<file path="src/rtl/pipeline_ctrl_if.sv">
// Handshake bundle between the pipeline datapath and the hazard/sequencing
// controller. The master side owns the Decode/Execute/Memory fields; the
// slave side (the controller) owns the enables, flushes and mult/div status.
interface pipeline_ctrl_if;
  logic [4:0] rsD;
  logic [4:0] rtD;
  logic       branchD;
  logic       jrD;
  logic       branch_takenD;
  logic       md_useD;
  logic [4:0] writeregE;
  logic       regwriteE;
  logic       memtoregE;
  logic [4:0] writeregM;
  logic       memtoregM;
  logic       md_startE;
  logic       md_divE;

  logic       pc_en;
  logic       ifid_en;
  logic       ifid_flush;
  logic       idex_flush;
  logic       md_busy;
  logic       md_done;

  modport master (
    output rsD, rtD, branchD, jrD, branch_takenD, md_useD,
           writeregE, regwriteE, memtoregE, writeregM, memtoregM,
           md_startE, md_divE,
    input  pc_en, ifid_en, ifid_flush, idex_flush, md_busy, md_done
  );

  modport slave (
    input  rsD, rtD, branchD, jrD, branch_takenD, md_useD,
           writeregE, regwriteE, memtoregE, writeregM, memtoregM,
           md_startE, md_divE,
    output pc_en, ifid_en, ifid_flush, idex_flush, md_busy, md_done
  );
endinterface

</file>
<file path="src/rtl/pipeline_ctrl.sv">
// Hazard and sequencing controller for the 5-stage pipeline.
// Stalls Decode on load-use, branch/jr operand and HI/LO-busy hazards and
// owns the busy counter of the multi-cycle mult/div unit.
// Optional: define PIPELINE_CTRL_BRANCH_FLUSH_EN to squash the instruction
// fetched after a taken branch/jump (no delay slot); otherwise ifid_flush is 0.
//
// state | meaning
// ------+-------------------------------------------------------------
// IDLE  | mult/div unit free; a md_startE loads the cycle count
// BUSY  | mult/div in flight; cnt counts down, leaving on cnt==1
module pipeline_ctrl #(
  parameter int MULT_CYCLES = 5,
  parameter int DIV_CYCLES  = 32,
  parameter int CNT_W       = 6
) (
  input logic            clk,
  input logic            rst,
  pipeline_ctrl_if.slave bus
);

  typedef enum logic {IDLE = 1'b0, BUSY = 1'b1} md_state_t;

  localparam logic [CNT_W-1:0] MULT_LOAD = CNT_W'(MULT_CYCLES);
  localparam logic [CNT_W-1:0] DIV_LOAD  = CNT_W'(DIV_CYCLES);
  localparam logic [CNT_W-1:0] CNT_ONE   = CNT_W'(1);

  md_state_t        state;
  logic [CNT_W-1:0] cnt;
  logic             done_q;
  logic             busy;

  logic lw_stall;
  logic br_stall;
  logic md_stall;
  logic stall;

  // Register index 0 is hardwired to zero, so it never creates a dependency.
  function automatic logic reg_hit(input logic [4:0] dst,
                                   input logic [4:0] a,
                                   input logic [4:0] b);
    return (dst != 5'd0) && ((dst == a) || (dst == b));
  endfunction

  assign busy = (state == BUSY);

  // Hazard detection: any one of the three terms freezes PC/if_id and bubbles id_ex.
  always_comb begin
    lw_stall = bus.memtoregE & bus.regwriteE & reg_hit(bus.writeregE, bus.rsD, bus.rtD);
    br_stall = (bus.branchD | bus.jrD) &
               ((bus.regwriteE & reg_hit(bus.writeregE, bus.rsD, bus.rtD)) |
                (bus.memtoregM & reg_hit(bus.writeregM, bus.rsD, bus.rtD)));
    // md_startE is included so a consumer right behind the mult/div waits
    // even though busy only rises on the following cycle.
    md_stall = bus.md_useD & (busy | bus.md_startE);
    stall    = lw_stall | br_stall | md_stall;
  end

  assign bus.pc_en      = ~stall;
  assign bus.ifid_en    = ~stall;
  assign bus.idex_flush = stall;
`ifdef PIPELINE_CTRL_BRANCH_FLUSH_EN
  // A stall takes priority; the branch is re-evaluated once Decode advances.
  assign bus.ifid_flush = bus.branch_takenD & ~stall;
`else
  assign bus.ifid_flush = 1'b0;
`endif
  assign bus.md_busy    = busy;
  assign bus.md_done    = done_q;

  // Mult/div busy sequencer: load count on start, count down, pulse done on exit.
  always_ff @(posedge clk or negedge rst) begin
    if (!rst) begin
      state  <= IDLE;
      cnt    <= '0;
      done_q <= 1'b0;
    end else begin
      done_q <= 1'b0;
      case (state)
        IDLE: begin
          if (bus.md_startE) begin
            cnt   <= bus.md_divE ? DIV_LOAD : MULT_LOAD;
            state <= BUSY;
          end
        end
        BUSY: begin
          // A start seen here is illegal (md_stall prevents it) and is ignored.
          if (cnt == CNT_ONE) begin
            cnt    <= '0;
            state  <= IDLE;
            done_q <= 1'b1;
          end else begin
            cnt <= cnt - CNT_ONE;
          end
        end
        default: begin
          cnt   <= '0;
          state <= IDLE;
        end
      endcase
    end
  end

endmodule

</file>
<file path="src/flat_wrapper.sv">
// flat-port wrapper written by rule: the top's interface ports become plain ports
module pipeline_ctrl_flat 
#(
  parameter int MULT_CYCLES = 5,
  parameter int DIV_CYCLES  = 32,
  parameter int CNT_W       = 6
)
  (clk, rst, bus_rsD, bus_rtD, bus_branchD, bus_jrD, bus_branch_takenD, bus_md_useD, bus_writeregE, bus_regwriteE, bus_memtoregE, bus_writeregM, bus_memtoregM, bus_md_startE, bus_md_divE, bus_pc_en, bus_ifid_en, bus_ifid_flush, bus_idex_flush, bus_md_busy, bus_md_done);
  pipeline_ctrl_if bus_i ();
  input logic clk;
  input logic rst;
  input wire logic [$bits(bus_i.rsD)-1:0] bus_rsD;
  input wire logic [$bits(bus_i.rtD)-1:0] bus_rtD;
  input wire logic [$bits(bus_i.branchD)-1:0] bus_branchD;
  input wire logic [$bits(bus_i.jrD)-1:0] bus_jrD;
  input wire logic [$bits(bus_i.branch_takenD)-1:0] bus_branch_takenD;
  input wire logic [$bits(bus_i.md_useD)-1:0] bus_md_useD;
  input wire logic [$bits(bus_i.writeregE)-1:0] bus_writeregE;
  input wire logic [$bits(bus_i.regwriteE)-1:0] bus_regwriteE;
  input wire logic [$bits(bus_i.memtoregE)-1:0] bus_memtoregE;
  input wire logic [$bits(bus_i.writeregM)-1:0] bus_writeregM;
  input wire logic [$bits(bus_i.memtoregM)-1:0] bus_memtoregM;
  input wire logic [$bits(bus_i.md_startE)-1:0] bus_md_startE;
  input wire logic [$bits(bus_i.md_divE)-1:0] bus_md_divE;
  output wire logic [$bits(bus_i.pc_en)-1:0] bus_pc_en;
  output wire logic [$bits(bus_i.ifid_en)-1:0] bus_ifid_en;
  output wire logic [$bits(bus_i.ifid_flush)-1:0] bus_ifid_flush;
  output wire logic [$bits(bus_i.idex_flush)-1:0] bus_idex_flush;
  output wire logic [$bits(bus_i.md_busy)-1:0] bus_md_busy;
  output wire logic [$bits(bus_i.md_done)-1:0] bus_md_done;
  assign bus_i.rsD = bus_rsD;
  assign bus_i.rtD = bus_rtD;
  assign bus_i.branchD = bus_branchD;
  assign bus_i.jrD = bus_jrD;
  assign bus_i.branch_takenD = bus_branch_takenD;
  assign bus_i.md_useD = bus_md_useD;
  assign bus_i.writeregE = bus_writeregE;
  assign bus_i.regwriteE = bus_regwriteE;
  assign bus_i.memtoregE = bus_memtoregE;
  assign bus_i.writeregM = bus_writeregM;
  assign bus_i.memtoregM = bus_memtoregM;
  assign bus_i.md_startE = bus_md_startE;
  assign bus_i.md_divE = bus_md_divE;
  assign bus_pc_en = bus_i.pc_en;
  assign bus_ifid_en = bus_i.ifid_en;
  assign bus_ifid_flush = bus_i.ifid_flush;
  assign bus_idex_flush = bus_i.idex_flush;
  assign bus_md_busy = bus_i.md_busy;
  assign bus_md_done = bus_i.md_done;
  pipeline_ctrl #(.MULT_CYCLES(MULT_CYCLES), .DIV_CYCLES(DIV_CYCLES), .CNT_W(CNT_W)) u_core (.clk(clk), .rst(rst), .bus(bus_i));
endmodule
</file>
<file path="config.mk">
export PLATFORM = ihp-sg13g2
export DESIGN_NAME = pipeline_ctrl_flat
export DESIGN_NICKNAME = d
export VERILOG_FILES = /design/src/rtl/pipeline_ctrl_if.sv /design/src/rtl/pipeline_ctrl.sv /design/src/flat_wrapper.sv
export SDC_FILE = /design/constraint.sdc
export NUM_CORES = 1
export LEC_CHECK = 0
export BUFFER_PORTS_ARGS = -buffer_cell sg13g2_buf_1
export CORE_MARGIN = 22
export CORE_UTILIZATION = 30
export DETAILED_ROUTE_END_ITERATION = 12
export SLEW_MARGIN = 20
export SYNTH_ARGS = -nofsm -noshare
export SYNTH_HDL_FRONTEND = slang
export SYNTH_SLANG_ARGS = --single-unit
</file>
<file path="constraint.sdc">
create_clock -name clk -period 1.4 [get_ports clk]
set_clock_uncertainty 0.05 [all_clocks]
set_input_delay 0.21 -clock clk [delete_from_list [all_inputs] [get_ports clk]]
set_output_delay 0.21 -clock clk [all_outputs]
set_load 0.03 [all_outputs]
</file>
==> flow_summary.ini, run 1 <==
[critical_path]
path_class = input port to output pin
r2r_slack_ns = 0.41
worstPathArrival_ns = 1.01
worstSetupEndpointType = output pin
cp-start-kind = input port
crit-reg2reg-capture = u_core.bus.md_busy
crit_fanout = 2
timing.critical_path.required_ns = 1.14
r2r_cells = 5
r2r-start = u_core.bus.md_busy

[timing]
final_hold_fails = 0
timing_worst_slew_pin_value_ns = 0.244
fanout_violations = 0
rsz0062_at_grt = no
total_setup_violations_reported_at_the_end_of_the_flow = 0
number_of_max_slew_violations_in_the_final_report = 0
timing.setup.tns_ns = 0
max_clock_freq_ghz = 0.786
final_min_period_over_clock_period = 0.909
max_slew_margin = 0.903
fin_worst_hold_slack_ns = 0.272
fin_crit_ns = 1.27

[pwr]
power_leakage_nw = 151
p_per_area_mw_per_mm2 = 625
power_mw = 0.940
ir_worst_vdd_v = 0.000740

[route]
viasPerCell = 5.58
first_pass_iters = 4
post-route-drc-count = 0
drtIter0Drc = 60
ant_nets = 0
wl_um = 3020
route.detailed.wl_per_inst_um = 24.2
vias = 698

[min_path]
worstHoldPathCells = 2
timing.hold.worst.start = bus_md_startE
holdPathEnd = u_core.cnt[1]
min_path_type = input port to flip-flop

[floorplanning]
die_height_um = 108
well_tap_count = 0
ioPinCount = 37
number_of_rows_in_the_core_area = 16
die_w_um = 108
core_sq_mm = 0.00386
effective_utilization_at_floorplan = 0.319
die-area_sq_mm = 0.0117

[grt]
metal3_resource_use_gr = 0.0680
global_route_wire_length_before_repair_um = 4800
antenna_violations_before_repair = 0
pin_count_of_the_biggest_net_entering_global_routing = 9
grt.busiest_layer = Metal2
global_route.overflow_total = 0
number_of_global_route_vias_before_repair = 767
grtUsagemetal2 = 0.0816
grtUsageTotal = 0.0371
metal4_usage = 0

[synthesis]
yosys.area.top_type_share = 0.319
syn-mean-instance-area_sq_um = 14.0
yosys_register_bits = 8
synth_top_cells_by_area = dfrbpq_1, xnor2_1, o21ai_1, xor2_1, nor3_1
synthDistinctLibCells = 20
synth.yosys.warnings = 1
synthesis.area_sq_mm = 0.00123
synth_fp_nets = 119
syn_inst = 88
synth_area_leader_cell = dfrbpq_1
proportion_of_synthesized_chip_area_in_sequential_cells = 0.319

[layout]
drive_gt1_frac = 0.0480
nNetsFinal = 158
syn_to_final_growth_pct = 22.3
antenna_cells_inserted = 0

[placement]
routabilityCongestion = 0.586
detailed_place_hpwl_um = 2690
io_buffers = 34

[clocking]
cts_root_buf = buf_2
clockBufferDepth = 2
cts_tree = built
postCtsHoldBufs = 0
numCtsBuffers = 3
clock_tree.htree_level_count = 1
post-cts-setup-buffer-count = 0
cts_num_sinks = 8
resize_count_post_cts = 0
cts.clk_slew.worst_paths_ns = 0.05
clock_latency_ns = 0.15

[flow_run]
drv_cap = 0

[outcome]
run_status = finished clean
==> cell usage after synthesis, drive strengths merged <==
cell type / n
xnor2: 14
o21ai: 13
dfrbpq: 8
xor2: 8
nor2b: 7
nor3: 7
nand3: 5
inv: 4
nand2: 4
nor2: 4
buf: 3
nor4: 3
a21oi: 2
nand2b: 2
a22oi: 1
and3: 1
nand3b: 1
tielo: 1
==> registers in the layout, summed over array words and instances (netlist names) <==
name                count
u_core.bus.md_busy      1
u_core.bus.md_done      1
u_core.cnt              6
==> placed cells by master, fill, tap and decap left out <==
cell / count
a21oi_1: 2
a22oi_1: 1
and3_1: 1
buf_1: 37
buf_2: 3
dfrbpq_1: 8
inv_1: 4
nand2_1: 4
nand2b_1: 2
nand3_1: 5
nand3b_1: 1
nor2_1: 4
nor2b_1: 5
nor2b_2: 2
nor3_1: 6
nor3_2: 1
nor4_1: 3
o21ai_1: 13
tielo: 1
xnor2_1: 14
xor2_1: 8
==> metal layers <==
metal	routed length [um]	up-vias
Metal3	1600	6
Metal5	0	-
Metal2	1400	317
Metal4	29	0
Metal1	-	375
==> power by group <==
part           switching [mW]  internal, mW  total, mW
combinational           0.173         0.165      0.338
clock                  0.0463        0.0423     0.0887
sequential             0.0643         0.448      0.513
==> critical path: stages <==
cell and delay [ns]:
buf_1 0.09, xnor2_1 0.11, nand3_1 0.12, nor3_1 0.13, o21ai_1 0.10, and3_1 0.11
buf_1 0.13
==> through the flow <==
stage / setup WS (ns) / utilization / cells / area, sq um
CTS: 0.136 / 0.390 / 125 / 1500
detailed placement: 0.136 / 0.383 / 122 / 1480
finish: 0.127 / 0.390 / 125 / 1500
floorplan: 0.185 / - / 88 / 1230
global route: 0.0481 / 0.390 / 125 / 1500
global placement: 0.146 / 0.383 / 122 / 1480
==> cells by family (layout without fill, tap and decap cells) <==
kind of cell | Yosys count | count (layout) | share of synthesized area
xor+xnor | 22 | 22 | 0.260
simple gates | 34 | 34 | 0.261
flops | 8 | 8 | 0.319
buf+inv | 7 | 44 | 0.0354
other cells | 1 | 1 | 0.00590
compound gates | 16 | 16 | 0.119
==> worst max-delay path by stage <==
stage                startpoint          end  depth (start not counted)
3_3_place_gp   bus_writeregE[3]  bus_ifid_en                          7
5_1_grt        bus_writeregE[3]    bus_pc_en                          7
6_report             bus_rsD[1]    bus_pc_en                          7
4_1_cts        bus_writeregE[4]    bus_pc_en                          7
2_1_floorplan  bus_writeregE[3]    bus_pc_en                          6
3_5_place_dp   bus_writeregE[4]    bus_pc_en                          7
==> final cells by class <==
cell class	instances	area [sq um]
fillers	255	2360
multi-input cells	72	787
flip-flops and latches	8	392
repair buffers	37	269
clock buffers	3	27.2
inverters	4	21.8
tie cells	1	7.26
(Power assumes the default switching activity.)
==> run 2, diff against run 1 <==
CELL_PAD_IN_SITES_DETAIL_PLACEMENT = 1   (was not set)
CELL_PAD_IN_SITES_GLOBAL_PLACEMENT = 2   (was not set)
CORE_UTILIZATION = 29   (was 30)
PLACE_DENSITY_LB_ADDON = 0.1   (was not set)
==> run 2 against run 1 <==
Worst hold slack got worse by 0.0040 ns. Routed wire length increased by 5.2%. Global-route usage is essentially flat. First-iteration DRC count down 78%. Largest power group unchanged. Clock power rose by 2.6%. Final cell count fell by 0.80%. Design area down 0.48%. Total power is 0.12% higher.
==> flow_summary.ini, run 2 (synthesized netlist as in run 1, its figures left out) <==
[route]
drtIter0Drc = 13
ant_nets = 0
wl_um = 3180
post-route-drc-count = 0
vias = 676
viasPerCell = 5.45
first_pass_iters = 4
route.detailed.wl_per_inst_um = 25.7

[layout]
mostFrequentLayoutCell = buf_1
max_flop_register = u_core.cnt
syn_to_final_growth_pct = 21.7
drive_gt1_frac = 0.0484
nNetsFinal = 157
largest_reg_flops = 6
layout_common_cells = buf_1, xnor2_1, o21ai_1, xor2_1, dfrbpq_1
final_cell_area_sq_mm = 0.00150
antenna_cells_inserted = 0

[critical_path]
critical-path-max-stage-delay_ns = 0.16
critPathSlowestCell = and3_1
timing.critical_path.max_delay_family = simple AND/OR/NAND/NOR gates
worstSetupStartpoint = bus_writeregE[3]
worstPathArrival_ns = 1.04
timing.critical_path.required_ns = 1.14
cp_cell_sequence = buf_1 -> nor4_1 -> nor2b_1 -> nor3_1 -> o21ai_1 -> and3_1 -> buf_1
critical_path.most_common_cell = buf_1
worst-path-stages = 7
path_class = input port to output pin
cp-endpoint = bus_pc_en
cp-start-kind = input port
r2r_slack_ns = 0.41
crit-reg2reg-capture = u_core.cnt[5]
timing.critical_path.buf_inv = 2
worstSetupEndpointType = output pin
r2r_cells = 5
crit_fanout = 3
r2r-start = u_core.cnt[1]

[floorplanning]
die_height_um = 109
well_tap_count = 0
ioPinCount = 37
die_w_um = 109
effective_utilization_at_floorplan = 0.295
number_of_rows_in_the_core_area = 17
core_sq_mm = 0.00416
die-area_sq_mm = 0.0119

[pwr]
clock_power_share = 0.097
ir_worst_vdd_v = 0.000872
power_leakage_nw = 159
switching_share = 0.305
power.sequential.fraction = 0.549
netSwitchingPower_mw = 0.287
p_per_area_mw_per_mm2 = 629
internal_power_mw = 0.654
comb_power_share = 0.354

[placement]
dpl-instance-area_sq_mm = 0.00147
io_buffers = 34
worst_setup_slack_after_placement_ns = 0.0811
routabilityCongestion = 0.552
detailed_place_hpwl_um = 2860

[timing]
timing.setup.tns_ns = 0
final_min_period_over_clock_period = 0.930
postLayoutSetupSlackWorst_ns = 0.0980
total_setup_violations_reported_at_the_end_of_the_flow = 0
fanout_violations = 0
fin_crit_ns = 1.30
max_clock_freq_ghz = 0.768
timing_worst_slew_pin_value_ns = 0.236
final_hold_fails = 0
number_of_max_slew_violations_in_the_final_report = 0
max_slew_margin = 0.906
rsz0062_at_grt = no

[grt]
global_route.overflow_total = 0
grtUsageTotal = 0.0373
pin_count_of_the_biggest_net_entering_global_routing = 9
global_route_wire_length_before_repair_um = 4900
number_of_global_route_vias_before_repair = 745
antenna_violations_before_repair = 0

[outcome]
run_status = finished clean

[clocking]
cts_tree = built
cts_num_sinks = 8
clock_latency_ns = 0.15
numCtsBuffers = 3
clockBufferDepth = 2
postCtsHoldBufs = 0
resize_count_post_cts = 0
post-cts-setup-buffer-count = 0
cts_root_buf = buf_2
clock_tree.htree_level_count = 1
cts.clk_slew.worst_paths_ns = 0.05

[min_path]
min_path_type = input port to flip-flop

[flow_run]
drv_cap = 0
run 2: worst min-delay path by stage:
| stage | to | cells past startpoint | from | slack, ns |
|---|---|---|---|---|
| after floorplan | u_core.bus.md_done | 1 | u_core.cnt[5] | 0.22 |
| after global placement | u_core.bus.md_done | 1 | u_core.cnt[5] | 0.25 |
| after detailed placement | u_core.bus.md_done | 1 | u_core.cnt[5] | 0.25 |
| after CTS | u_core.cnt[2] | 4 | bus_md_divE | 0.27 |
| after global routing | u_core.cnt[2] | 4 | bus_md_divE | 0.28 |
| final | u_core.cnt[2] | 4 | bus_md_divE | 0.27 |
run 2: area by class of cell:
class / instances / area [sq um]
inverters: 4 / 21.8
repair buffers: 36 / 261
fillers: 331 / 2670
flip-flops and latches: 8 / 392
clock buffers: 3 / 27.2
multi-input cells: 72 / 787
tie cells: 1 / 7.26
run 2: worst reg2reg max path, stage delays in order (launching register included):
cell,delay [ns]
dfrbpq_1,0.24
nor3_2,0.14
nor2b_2,0.16
nor2b_2,0.12
xnor2_1,0.09
a21oi_1,0.07
run 2: per-stage QoR:
| step | hold slack (ns) | cells | power, mW | utilization |
|---|---|---|---|---|
| 2_1_floorplan | 0.222 | 88 | 0.753 | - |
| 3_3_place_gp | 0.250 | 121 | 0.849 | 0.353 |
| 3_5_place_dp | 0.252 | 121 | 0.860 | 0.353 |
| 4_1_cts | 0.268 | 124 | 0.952 | 0.359 |
| 5_1_grt | 0.279 | 124 | 1.01 | 0.359 |
| 6_report | 0.268 | 124 | 0.941 | 0.359 |
run 2: layer usage:
metal   part of all wire  wire length [um]  track usage
Metal2              0.58              1850        0.101
Metal3              0.42              1320       0.0544
Metal4            0.0035                11            0
Metal5                 0                 0            0
run 2: power by group through the flow:
stage                     Sequential (mW)  Clock (mW)  Combinational, mW
after detailed placement            0.524           0              0.336
after CTS                           0.519      0.0934              0.339
final                               0.516      0.0910              0.334
after global placement              0.524           0              0.325
after global routing                0.527       0.104              0.375
after floorplan                     0.518           0              0.235
==> run 3, diff against run 2 <==
CORE_MARGIN = 17   (was 22)
CORE_UTILIZATION = 25   (was 29)
clock period = 1.1 ns   (was 1.4 ns; I/O delays follow)
==> run 3 against run 2 <==
The run now ends with negative setup slack unresolved. Clock power is 81% higher. Routed wire length up 9.8%. Highest routed layer unchanged. Total power rose by 45%. Worst hold slack lost 0.054 ns. Register-to-register slack worse by 0.26 ns. Design area increased by 30%.
==> flow_summary.ini, run 3 (synthesized netlist as in run 1, its figures left out) <==
[outcome]
run_status = finished with violations
failed_checks = negative setup slack

[timing]
fanout_violations = 0
postLayoutSetupSlackWorst_ns = -0.0247
final_hold_fails = 0
timing_worst_slew_pin_value_ns = 0.231
fin_worst_hold_slack_ns = 0.213
number_of_max_slew_violations_in_the_final_report = 0
max_clock_freq_ghz = 0.889
total_setup_violations_reported_at_the_end_of_the_flow = 2
max_slew_margin = 0.908
rsz0062_at_grt = yes
fin_crit_ns = 1.12
final_min_period_over_clock_period = 1.02

[floorplanning]
ioPinCount = 37
number_of_rows_in_the_core_area = 18
die_w_um = 104
well_tap_count = 0
core_sq_mm = 0.00474
effective_utilization_at_floorplan = 0.260
die-area_sq_mm = 0.0108
die_height_um = 104

[route]
post-route-drc-count = 0
vias = 716
wl_um = 3490
ant_nets = 0
drtIter0Drc = 22
route.detailed.wl_per_inst_um = 25.7
first_pass_iters = 4
viasPerCell = 5.26

[clocking]
cts_root_buf = buf_4
cts_num_sinks = 8
numCtsBuffers = 3
clockBufferDepth = 2
clock_tree.htree_level_count = 1
clock_latency_ns = 0.16
cts.clk_slew.worst_paths_ns = 0.04
cts_tree = built
post-cts-setup-buffer-count = 0

[critical_path]
worstSetupEndpointType = output pin
r2r_slack_ns = 0.15
path_class = input port to output pin
r2r-start = u_core.cnt[2]
crit_fanout = 2
timing.critical_path.required_ns = 0.88
r2r_cells = 5
cp-start-kind = input port
worstPathArrival_ns = 0.91
crit-reg2reg-capture = u_core.cnt[5]

[min_path]
worstHoldPathCells = 4
holdPathEnd = u_core.cnt[2]
timing.hold.worst.start = bus_md_divE
min_path_type = input port to flip-flop

[grt]
grtUsageTotal = 0.0464
pin_count_of_the_biggest_net_entering_global_routing = 9
number_of_global_route_vias_before_repair = 815
global_route_wire_length_before_repair_um = 5360
global_route.overflow_total = 0
antenna_violations_before_repair = 0

[placement]
routabilityCongestion = 0.548
io_buffers = 34
dpl-instance-area_sq_mm = 0.00157
detailed_place_hpwl_um = 2960

[layout]
largest_reg_flops = 6
syn_to_final_growth_pct = 58.3
mostFrequentLayoutCell = buf_1
layout_common_cells = buf_1, xnor2_1, buf_8, o21ai_1, buf_2
final_cell_area_sq_mm = 0.00195
antenna_cells_inserted = 0
max_flop_register = u_core.cnt
nNetsFinal = 169
drive_gt1_frac = 0.294

[pwr]
p_per_area_mw_per_mm2 = 701
power_mw = 1.36
ir_worst_vdd_v = 0.00132
power_leakage_nw = 177

[flow_run]
drv_cap = 0
==> run 3: cell types whose count changed in the layout (fill, tap and decap cells not counted) <==
cell / delta
buf_4: +3
buf_16: +1
buf_1: -13
and3_1: -1
nor4_2: +2
nor2b_2: +1
nor4_1: -2
buf_2: +7
nor3_1: -5
buf_8: +14
and3_2: +1
nor2b_1: -1
nor3_2: +5
==> run 3: area by class of cell <==
type	count	area (sq um)
timing repair buffer	48	633
sequential	8	392
inverter	4	21.8
clock buffer	3	43.5
multi-input combinational	72	849
tie	1	7.26
fill	348	2790
==> run 3: worst max path at each step <==
| stage | slack, ns | cells after the start | start | endpoint |
|---|---|---|---|---|
| floorplan | 0.03 | 4 | u_core.bus.md_busy | bus_pc_en |
| global placement | -0.11 | 7 | bus_writeregE[1] | bus_pc_en |
| detailed placement | -0.11 | 7 | bus_writeregM[1] | bus_pc_en |
| CTS | 0.0004 | 7 | bus_writeregM[0] | bus_ifid_en |
| global route | -0.07 | 7 | bus_writeregM[0] | bus_pc_en |
| finish | -0.02 | 7 | bus_writeregM[0] | bus_ifid_en |
==> run 3: metrics by stage <==
stage / utilization / setup TNS, ns / std cells / worst slack (ns)
global placement: 0.332 / -0.312 / 135 / -0.113
finish: 0.411 / -0.0493 / 136 / -0.0247
floorplan: - / 0 / 88 / 0.0275
detailed placement: 0.332 / -0.313 / 135 / -0.112
CTS: 0.393 / 0 / 136 / 0.000444
global route: 0.411 / -0.183 / 136 / -0.0697
==> run 3: critical path: stages <==
cell and delay, ns:
buf_16 0.06, xnor2_1 0.09, nand3_1 0.13, nor3_2 0.13, o21ai_1 0.11, and3_2 0.14
buf_8 0.09
==> run 3: timing repair <==
action	CTS	global route
hold buffers	0	0
endpoints found under the setup margin	3	3
resized for setup	43	10
pin swaps	17	7
==> run 3: where the power goes <==
group | switching (mW) | internal, mW | total [mW]
clock network | 0.0648 | 0.0996 | 0.165
registers | 0.0661 | 0.572 | 0.638
logic | 0.271 | 0.291 | 0.562
total | 0.402 | 0.962 | 1.36
==> run 3: per-layer routing <==
layer,global-route usage,wire [um],up-vias
Metal1,-,-,403
Metal2,0.133,2110,309
Metal3,0.0627,1370,4
Metal4,0,7,0
Metal5,0,0,-
